### src/rtl/ej32_dc_seq.sv
// ============================================================================
// ej32_dc_seq : eJ32 opcode register and table-driven per-instruction phase sequencer
// rev 1.0
// ============================================================================
`default_nettype none

module ej32_dc_seq #(
  parameter int         PH_W   = 3,
  parameter int         NBSY   = 2,
  parameter logic [7:0] RST_OP = 8'h00
) (
  input  logic            clk,
  input  logic            rst,
  input  logic [7:0]      data,
  input  logic            fetch_vld,
  input  logic [NBSY-1:0] busy,
  output logic [7:0]      code,
  output logic [PH_W-1:0] phase,
  output logic            au_en,
  output logic            br_en,
  output logic            ls_en,
  output logic            p_inc,
  output logic            last,
  output logic            op_err
);

  localparam logic [7:0] c_OP_ERR = 8'hff;
  localparam int         c_CW     = (PH_W > 3) ? PH_W : 3;

  typedef enum logic [1:0] {
    CL_SINGLE = 2'd0,
    CL_STEP   = 2'd1,
    CL_WAIT   = 2'd2,
    CL_STALL  = 2'd3
  } cls_t;

  typedef struct packed {
    logic       legal;
    cls_t       cls;
    logic [2:0] n;
    logic [3:0] bsel;
    logic       au;
    logic       br;
    logic       ls;
  } op_info_t;

  // n is the index of the final phase; STALL always uses phases 0..1
  function automatic op_info_t op_info(input logic [7:0] op);
    op_info_t r;
    r = '{legal: 1'b1, cls: CL_SINGLE, n: 3'd0, bsel: 4'd0,
          au: 1'b0, br: 1'b0, ls: 1'b0};
    case (op) inside
      8'h00: ;
      [8'h02:8'h08], 8'h57, 8'h59, 8'h5f, 8'h60, 8'h64, 8'h74,
      8'h78, 8'h7a, 8'h7c, 8'h7e, 8'h80, 8'h82:
        r.au = 1'b1;
      8'h10: begin r.cls = CL_STEP; r.n = 3'd1; r.au = 1'b1; end
      8'h11: begin r.cls = CL_STEP; r.n = 3'd2; r.au = 1'b1; end
      8'h12: begin r.cls = CL_STEP; r.n = 3'd4; r.au = 1'b1; end
      8'h15: begin r.au = 1'b1; r.br = 1'b1; end
      8'h2e: begin r.cls = CL_WAIT; r.n = 3'd5; r.ls = 1'b1; end
      8'h33: begin r.cls = CL_WAIT; r.n = 3'd2; r.ls = 1'b1; end
      8'h35: begin r.cls = CL_WAIT; r.n = 3'd3; r.ls = 1'b1; end
      8'h4f: begin r.cls = CL_WAIT; r.n = 3'd5; r.au = 1'b1; r.ls = 1'b1; end
      8'h54: begin r.cls = CL_WAIT; r.n = 3'd2; r.au = 1'b1; r.ls = 1'b1; end
      8'h56: begin r.cls = CL_WAIT; r.n = 3'd3; r.au = 1'b1; r.ls = 1'b1; end
      8'h58: begin r.cls = CL_WAIT; r.n = 3'd1; r.au = 1'b1; end
      8'h5a: begin r.cls = CL_WAIT; r.n = 3'd2; r.au = 1'b1; end
      8'h5c: begin r.cls = CL_WAIT; r.n = 3'd3; r.au = 1'b1; end
      8'h68: begin
        r.au = 1'b1;
        if (NBSY > 1) begin r.cls = CL_STALL; r.n = 3'd1; r.bsel = 4'd1; end
      end
      8'h6c, 8'h70: begin r.cls = CL_STALL; r.n = 3'd1; r.au = 1'b1; end
      8'h84, 8'ha8: begin
        r.cls = CL_WAIT; r.n = 3'd2; r.au = 1'b1; r.br = 1'b1; r.ls = 1'b1;
      end
      [8'h99:8'ha7]: begin r.cls = CL_STEP; r.n = 3'd2; r.br = 1'b1; end
      8'hd3: begin r.cls = CL_WAIT; r.n = 3'd2; r.ls = 1'b1; end
      8'hd4: begin r.cls = CL_WAIT; r.n = 3'd1; r.ls = 1'b1; end
      default: r.legal = 1'b0;
    endcase
    return r;
  endfunction

  function automatic logic op_legal(input logic [7:0] op);
    op_info_t r;
    r = op_info(op);
    return r.legal;
  endfunction

  op_info_t          w_inf;
  logic [c_CW-1:0]   w_ph;
  logic [c_CW-1:0]   w_n;
  logic              w_bsy;
  logic              w_act;
  logic              w_pinc;
  logic              w_last;
  logic [7:0]        w_nxt_code;
  logic [PH_W-1:0]   w_nxt_phase;

  assign w_inf = op_info(code);
  assign w_ph  = c_CW'(phase);
  assign w_n   = c_CW'(w_inf.n);

  always_comb begin
    w_bsy = 1'b0;
    for (int i = 0; i < NBSY; i++) begin
      if (w_inf.bsel == 4'(i)) w_bsy = busy[i];
    end
  end

  always_comb begin
    w_act       = 1'b0;
    w_pinc      = 1'b0;
    w_last      = 1'b0;
    w_nxt_code  = code;
    w_nxt_phase = phase;
    if (w_inf.cls == CL_STALL && w_ph == c_CW'(0)) begin
      w_act       = 1'b1;
      w_nxt_phase = phase + 1'b1;
    end else if (w_inf.cls == CL_STALL && w_ph == c_CW'(1) && w_bsy) begin
      w_act = 1'b1;
    end else if (!fetch_vld) begin
      w_act = 1'b0;
    end else if (w_ph >= w_n) begin
      // ">" only after corruption: recover by loading the next opcode
      w_act       = 1'b1;
      w_pinc      = 1'b1;
      w_last      = 1'b1;
      w_nxt_phase = '0;
      w_nxt_code  = op_legal(data) ? data : c_OP_ERR;
    end else begin
      w_act       = 1'b1;
      w_pinc      = (w_inf.cls == CL_STEP);
      w_nxt_phase = phase + 1'b1;
    end
  end

  always_ff @(posedge clk or negedge rst) begin
    if (!rst) begin
      code  <= RST_OP;
      phase <= '0;
    end else begin
      code  <= w_nxt_code;
      phase <= w_nxt_phase;
    end
  end

  assign au_en  = rst & w_act & w_inf.au;
  assign br_en  = rst & w_act & w_inf.br;
  assign ls_en  = rst & w_act & w_inf.ls;
  assign p_inc  = rst & w_pinc;
  assign last   = rst & w_last;
  assign op_err = rst & w_act & ~w_inf.legal;

endmodule

`default_nettype wire
### config.mk
export PLATFORM = asap7
export DESIGN_NAME = ej32_dc_seq
export DESIGN_NICKNAME = d
export VERILOG_FILES = /design/src/rtl/ej32_dc_seq.sv
export SDC_FILE = /design/constraint.sdc
export NUM_CORES = 1
export LEC_CHECK = 0
export BUFFER_PORTS_ARGS = -buffer_cell BUFx4_ASAP7_75t_R
export CORE_MARGIN = 1.2
export CORE_UTILIZATION = 58
export CORNER = TC
export DETAILED_ROUTE_END_ITERATION = 6
export PLACE_DENSITY = 0.85
export SYNTH_ARGS = -nofsm -noshare
export SYNTH_HDL_FRONTEND = slang
export SYNTH_SLANG_ARGS = --single-unit
### constraint.sdc
# times in ps, capacitances in fF
create_clock -name clk -period 480 [get_ports clk]
set_input_delay 24 -clock clk [delete_from_list [all_inputs] [get_ports clk]]
set_output_delay 24 -clock clk [all_outputs]
set_load 1 [all_outputs]
==> metrics.cfg, run 1 <==
[status]
run_status=finished clean

[synth]
post_synth_num_cell_types=42
synth.top_cells.by_area=DFFASRHQNx1, AND2x2, OR4x1, AND3x1, AOI22x1
ys_ff_latch=11
ys_async_sr_fraction_pct=100
yosysWarnings=1
avgSynthCellArea_um2=0.115
synth_cells=229
syn-cell-area_um2=26.4
yosys_most_used_dff=DFFASRHQNx1
synth_top_area_share_pct=15.8
yosysTopAreaCell=DFFASRHQNx1
seq_area_frac_synth_pct=15.8

[clock_tree]
clock_latency_ps=40
clk_pin_slew_worst_paths_ps=21
htreeDepth=1
clockRootBuffer=BUFx2
numCtsBuffers=3
cts_tree=done
clkSinkCount=11
clockBufferDepth=2

[power_and_ir_drop]
power.leakage_uw=0.0297
power-per-cell-area_nw_per_um2=2900
peakVddDrop_v=0.000817
p_total_uw=88.7

[detailed_routing]
dr.first_iter.drc_count=33
firstDrtPassIters=4
vias=2354
routed_wl_um=575
viasPerCell=7.54
drc_errors=0
wl_per_cell_um=1.84
ant_nets=0

[placement]
gp_congestion=0.534
portBuffers=29
dpl.hpwl_um=446

[critical_path]
start_kind=flop
reg2reg_slack_ps=87
worstRegToRegCells=8
crit_start=code[1]
crit_arrival_ps=443
regToRegEndpoint=code[7]
crit_required_ps=456
r2r-start=code[4]
cp-endpoint=p_inc
end_kind=primary output
critPathKind=flop to primary output
cp_max_fo=9

[cells_and_area]
syn2layout_area_growth_pct=15.8
final_nets=278
diodes=0
fillCellCount=251
drive_gt1_share_pct=41.3

[floorplanning]
die-area_um2=83.7
coreArea_um2=43.4
row_count=24
initial_core_util_pct=60.9
die_w_um=9.15
boundaryPins=30
die_h_um=9.15

[timing]
fin_crit_sh_pct=97.2
fmax_mhz=2140
worst_slew_pin_slew_ps=107
period_needed_ps=467
max_slew_margin_pct=66.5
setup_tns_ps=0
rsz0062_at_grt=false
clock_skew_ps=2.83
slew_viol_final=0
setup_viol=0
finalHoldViolations=0

[global_routing]
track_usage_pct=8.06
grt_max_degree=15
first_global_vias=2021
grt-ovfl-total=0
grt_first_pass_wirelength_um=927

[job]
maxCapViolCount=0

[hold_path]
min_path_type=input port to async pin

[sequential cells by signal, summed over array words and instances, names as in the netlist]
register	flops
phase	3
code	8
[where the power goes]
group / total, uW / internal (uW) / switching (uW)
Sequential: 29.9 / 24.8 / 5.14
Clock: 17.4 / 8.43 / 8.93
Combinational: 41.4 / 19.7 / 21.7
[per-stage QoR]
step	hold slack, ps	utilization, %	instances	setup WS, ps	instance area (um^2)
3_5_place_dp	30.1	68.2	301	59.4	29.6
4_1_cts	21.9	69.2	307	11.4	30.0
5_1_grt	21.4	70.5	312	2.55	30.6
6_report	21.2	70.5	312	13.4	30.6
3_3_place_gp	30.2	68.2	301	59.3	29.6
2_1_floorplan	2.84	-	239	123	26.8
[what timing repair did]
item / CTS / global route
endpoints found under the setup margin: 0 / 1
gates resized for setup: 0 / 0
setup buffers: 0 / 5
hold endpoints to repair: 11 / 0
hold buffers: 2 / 0
[layout make-up]
| type | count | area [um^2] | share of cell area [%] |
|---|---|---|---|
| inverter | 25 | 1.28 | 4.19 |
| tie | 11 | 0.481 | 1.57 |
| clock buffer | 4 | 0.292 | 0.953 |
| multi-input combinational | 175 | 19.1 | 62.5 |
| timing repair buffer | 38 | 3.83 | 12.5 |
| sequential | 11 | 4.17 | 13.6 |
| tap | 48 | 1.40 | 4.58 |
[cell usage after synthesis, types with 2 or more instances]
library cell / count
AOI21x1: 6
AOI22x1: 8
OA211x2: 10
AND4x1: 10
BUFx6f: 3
OR2x2: 6
INVx2: 4
INVx1: 18
AOI211x1: 3
BUFx3: 6
NOR2x1: 9
AO21x1: 10
OA31x2: 2
AND2x2: 19
INVx4: 3
AOI221x1: 2
OR3x1: 13
NAND2x1: 10
XNOR2x2: 3
BUFx2: 6
OR5x1: 2
OA21x2: 11
AO32x1: 2
OR4x1: 14
NOR3x1: 3
AND5x1: 5
DFFASRHQNx1: 11
AND3x1: 16
[worst max-delay path: stages (launching register included)]
cell and delay, ps:
DFFASRHQNx1 103, NOR2x2 21, AND3x1 26, AND4x2 45, OA21x2 37, NOR3x1 24
AO221x1 41, OR3x2 43, OA211x2 34, BUFx4 27
[placed cells by master (no fill, tap or decap), types with 2 or more instances in the layout]
cell type    netlist  layout
TIEHIx1            1      11
AO32x1             2       2
OR2x2              6       6
OR3x1             13      13
BUFx2              6       6
BUFx3              6       5
INVx1             18      18
AOI211x1           3       3
XNOR2x2            3       3
INVx2              4       4
AND2x2            19      19
DFFASRHQNx1       11      11
NOR3x1             3       3
AND5x1             5       5
AND4x1            10      10
OR4x1             14      14
OA21x2            11      11
INVx4              3       3
NOR2x1             9       9
NAND2x1           10      10
BUFx4              0      29
AOI221x1           2       2
BUFx6f             3       2
OA31x2             2       2
AOI21x1            6       6
OA211x2           10      10
AND3x1            16      16
AO21x1            10      10
OR5x1              2       2
AOI22x1            8       8
[routing by layer]
layer	vias up	part of all wire (%)	wire length (um)	GRT usage, %
M6	0	0	0	0
M7	-	0	0	0
M1	903	-	-	-
M2	1239	36	205	18.3
M5	0	2.6	15	1.78
M3	190	49	284	16.4
M4	22	12	71	2.19
[cell families after synthesis]
group | Yosys count | synth area share [%]
flip-flops | 11 | 15.8
buffers and inverters | 42 | 11.6
AO/OA/AOI/OAI | 58 | 27.5
XOR/XNOR | 4 | 2.43
AND/OR/NAND/NOR | 113 | 42.5
other | 1 | 0.166
[worst min-delay path by stage]
stage               slack [ps]  endpoint  from  depth (start not counted)
finish                      21  phase[1]   rst                          3
global placement            30  phase[1]   rst                          1
CTS                         22  phase[0]   rst                          3
floorplan                    3   code[0]   rst                          0
detailed placement          30  phase[1]   rst                          1
global route                21  phase[1]   rst                          3
Power figures use the tool's default switching activity.
==> inputs of run 2 (changes only) <==
Settings changed: CORE_MARGIN 1.2 to default.
==> run 2 against run 1 <==
Sequential power grew 4%. Sequential cell count is the same. Global-route usage grew 1.3 points. First-iteration DRC count grew 85%. Utilization shrank 1.3 points. Sequential share of layout area grew 0.25 points. Largest cell class unchanged.
==> metrics.cfg, run 2 (synthesized netlist as in run 1, its figures left out) <==
[critical_path]
start_kind=flop
crit_arrival_ps=445
slowest_delay_ps=109
cp_num_buf_inv=1
cp_max_fo=11
crit_family=simple AND/OR/NAND/NOR gates
critPathKind=flop to primary output
crit_slowest_cell=DFFASRHQNx1
crit_top_cell=OA21x2
crit_required_ps=456
end_kind=primary output
cp_cell_sequence=AND2x2, AND3x1, OA21x2, OA21x2, NOR3x1, AO221x1, OR3x2, OA211x2, BUFx4

[clock_tree]
cts_tree=done
clockRootBuffer=BUFx2
clockBufferDepth=2
htreeDepth=1
clk_pin_slew_worst_paths_ps=22
cts_resized=0
cts_setup_buffers=0
cts_hold_buf=2
clkSinkCount=11
clock_latency_ps=40
numCtsBuffers=3

[floorplanning]
die-area_um2=76.5
die_w_um=8.75
coreArea_um2=43.4
row_count=24
boundaryPins=30
initial_core_util_pct=60.9
die_h_um=8.75

[cells_and_area]
drive_gt1_share_pct=40.2
largest_register_ffs=8
register_area_um2=4.17
fillCellCount=234
reg.largest.list=code (8), phase (3)
multiInputGateArea_um2=19.1
syn2layout_area_growth_pct=13.8
top_register=code
final_nets=273
final_cell_mix=BUFx4, AND2x2, INVx1, AND3x1, OR4x1
diodes=0
mostFrequentLayoutCell=BUFx4

[detailed_routing]
vias=2313
wl_per_cell_um=1.89
ant_nets=0
dr.first_iter.drc_count=61
drc_errors=0
firstDrtPassIters=2
viasPerCell=7.53
routed_wl_um=580

[power_and_ir_drop]
switching_share_pct=40.9
peakVddDrop_v=0.000832
p_switching_uw=35.7
clkPwrFrac_pct=20.1
power-per-cell-area_nw_per_um2=2900
internal_power_uw=51.5
p_comb_share_pct=44.1
power.leakage_uw=0.0286
p_seq_share_pct=35.8

[timing]
setup_tns_ps=0
rsz0062_at_grt=false
max_slew_margin_pct=63.0
fin_crit_sh_pct=97.8
finalHoldViolations=0
clock_skew_ps=3.42
fmax_mhz=2130
period_needed_ps=469
holdWs_ps=22.0
worst_slew_pin_slew_ps=118
slew_viol_final=0
setup_viol=0

[placement]
gp_congestion=0.534
portBuffers=29
dpl.hpwl_um=449

[global_routing]
track_usage_pct=9.35
grt_first_pass_wirelength_um=957
first_global_vias=2080
grt-ovfl-total=0
grt_max_degree=15

[hold_path]
min_path_type=input port to async pin

[job]
maxCapViolCount=0

[status]
run_status=finished clean

run 2: cell count changes in the layout (fill, tap and decap cells not counted):
cell    previous run  this run
BUFx3              5         2
BUFx6f             2         0
run 2: layer usage:
metal  up-vias  routed length, um  GRT usage (%)
M1         893                  -              -
M2        1231                211           22.1
M3         170                294           19.1
M4          19                 60           2.31
M5           0                 13           1.52
M6           0                  0              0
M7           -                  0              0
run 2: power by group through the flow:
stage                     combinational, uW  sequential (uW)  clock [uW]
after CTS                              38.2             31.1        17.7
final                                  38.5             31.2        17.5
after floorplan                        35.0             27.0           0
after global routing                   40.0             31.5        18.5
after detailed placement               37.8             31.8           0
after global placement                 37.6             31.7           0
run 2: worst paths after layout:
check / start / endpoint / slack (ps) / depth (start not counted)
max: code[3] / p_inc / 11 / 9
min: rst / phase[1] / 22 / 3
max reg2reg: code[3] / code[3] / 83 / 8
min reg2reg: code[6] / code[6] / 78 / 1
max in group asynchronous: rst / code[1] / 437 / 3
min in group clk: data[4] / code[4] / 26 / 3
run 2: through the flow:
stage          setup WS, ps  cells  util [%]  instance area (um^2)  total power, uW
2_1_floorplan           123    239         -                  26.8             62.0
5_1_grt               0.739    307      69.2                  30.0             89.9
6_report               10.6    307      69.2                  30.0             87.2
3_3_place_gp           62.2    301      68.2                  29.6             69.3
4_1_cts                12.3    307      69.2                  30.0             87.0
3_5_place_dp           60.4    301      68.2                  29.6             69.6
run 2: area by class of cell:
cell class / count / area share, %
Clock buffer: 4 / 0.971
Inverter: 25 / 4.27
Multi-Input combinational cell: 175 / 63.7
Sequential cell: 11 / 13.9
Tap cell: 48 / 4.66
Tie cell: 11 / 1.60
Timing Repair Buffer: 33 / 10.9
run 2: worst reg2reg max path, stage delays in order, from the launching register on:
cell,delay (ps)
DFFASRHQNx1,109
NOR2x1,36
AND3x1,28
AND2x2,22
OR4x1,43
OR4x1,46
AO21x1,27
AO31x2,39
AOI22x1,26
==> inputs of run 3 (changes only) <==
Clock period 480 ps to 500 ps, I/O delays scaled along.
==> run 3 against run 2 <==
Via count is 0.65% higher. Register-to-register slack better by 19 ps. Clock skew is 0.30 ps lower. Non-clock buffer count stayed put. Critical path type unchanged. Die area stayed put. First-iteration DRC count is 31% lower. Sequential power is 3% lower. Sequential share of layout area stayed put. Highest routed layer unchanged. Worst setup slack better by 13 ps. Clock power is 5% lower.
==> metrics.cfg, run 3 (synthesized netlist as in run 1, its figures left out) <==
[floorplanning]
die_w_um=8.75
boundaryPins=30
die_h_um=8.75
coreArea_um2=43.4
die-area_um2=76.5
initial_core_util_pct=60.9
row_count=24

[cells_and_area]
top_register=code
final_cell_mix=BUFx4, AND2x2, INVx1, AND3x1, OR4x1
stdcell_count=307
finalInstanceArea_um2=30.0
mostFrequentLayoutCell=BUFx4
final_nets=273
drive_gt1_share_pct=40.2
diodes=0
syn2layout_area_growth_pct=13.8
register_area_um2=4.17
fillCellCount=234
largest_register_ffs=8
reg.largest.list=code (8), phase (3)
multiInputGateArea_um2=19.1

[placement]
gp_congestion=0.556
portBuffers=29
dp.cells=301
dpl_cell_area_um2=29.6
dp_slack_ps=75.7
dpl.hpwl_um=448

[detailed_routing]
drc_errors=0
ant_nets=0
viasPerCell=7.58
dr.first_iter.drc_count=42
firstDrtPassIters=4
vias=2328
routed_wl_um=573
wl_per_cell_um=1.87

[power_and_ir_drop]
peakVddDrop_v=0.000623
clkPwrFrac_pct=20.1
p_total_uw=83.4
p_comb_share_pct=43.6
internal_power_uw=49.4
power.leakage_uw=0.0286
switching_share_pct=40.7
power-per-cell-area_nw_per_um2=2780
p_switching_uw=34.0
p_seq_share_pct=36.3

[clock_tree]
htreeDepth=1
clock_latency_ps=40
clockBufferDepth=2
clockRootBuffer=BUFx2
clkSinkCount=11
cts_resized=0
numCtsBuffers=3
clk_pin_slew_worst_paths_ps=22
cts_setup_buffers=0
cts_tree=done

[timing]
rsz0062_at_grt=false
setup_viol=0
slew_viol_final=0
period_needed_ps=476
fin_crit_sh_pct=95.3
fmax_mhz=2100
finalHoldViolations=0
worst_slew_pin_slew_ps=114
clock_skew_ps=3.13
max_slew_margin_pct=64.3
setup_tns_ps=0
fin_ws_ps=23.6

[critical_path]
crit_slowest_cell=DFFASRHQNx1
reg2reg_slack_ps=102
start_kind=flop
slowest_delay_ps=99
end_kind=primary output
cp_cell_sequence=INVx2, OR3x1, OR4x1, AO21x1, AND5x1, AO221x1, OR3x2, OA211x2, BUFx4
crit_required_ps=475
critPathKind=flop to primary output
crit_arrival_ps=451
cp_max_fo=12

[hold_path]
min_path_type=input port to async pin

[global_routing]
first_global_vias=2069
grt_first_pass_wirelength_um=941
grt-ovfl-total=0
track_usage_pct=9.22
grt_max_degree=15

[job]
maxCapViolCount=0

[status]
run_status=finished clean

[run 3: area by class of cell]
type / count / share of cell area (%)
well taps: 48 / 4.66
repair buffers: 33 / 10.9
inverters: 25 / 4.27
clock buffers: 4 / 0.971
tie cells: 11 / 1.60
multi-input cells: 175 / 63.7
flip-flops and latches: 11 / 13.9
[run 3: worst max-delay path, delay by kind of cell, from the launching register on]
family / cells / cell delay (ps)
compound gates: 3 / 94
flops: 1 / 99
simple gates: 4 / 157
buf+inv: 2 / 59
[run 3: repair_timing]
item	in CTS	in global routing
hold buffers	2	0
hold endpoints to repair	11	0
setup endpoints to repair	0	0
[run 3: metrics by stage]
stage               hold slack [ps]  util [%]
floorplan                      3.84         -
global placement               31.7      68.2
detailed placement             31.9      68.2
CTS                            24.0      69.2
global route                   25.3      69.2
finish                         23.0      69.2
[run 3: power by group through the flow]
stage	combinational (uW)	clock, uW	sequential (uW)
after CTS	36.2	17.2	30.2
after detailed placement	35.8	0	30.8
after floorplan	33.6	0	25.9
after global routing	38.0	17.4	30.5
after global placement	35.8	0	30.7
final	36.4	16.7	30.3
[run 3: per-layer routing]
metal	routed length, um	GRT usage, %
M6	0	0
M5	15	1.91
M3	301	19.4
M4	63	1.98
M7	0	0
M2	193	21.1
[run 3: final timing paths]
check | startpoint | endpoint | cells past startpoint
worst max-delay path | code[5] | p_inc | 9
worst min-delay path | rst | phase[1] | 3
worst max register to register | code[7] | code[2] | 8
worst min register to register | code[4] | code[4] | 1
max in group asynchronous | rst | code[0] | 3
min in group clk | data[4] | code[4] | 3
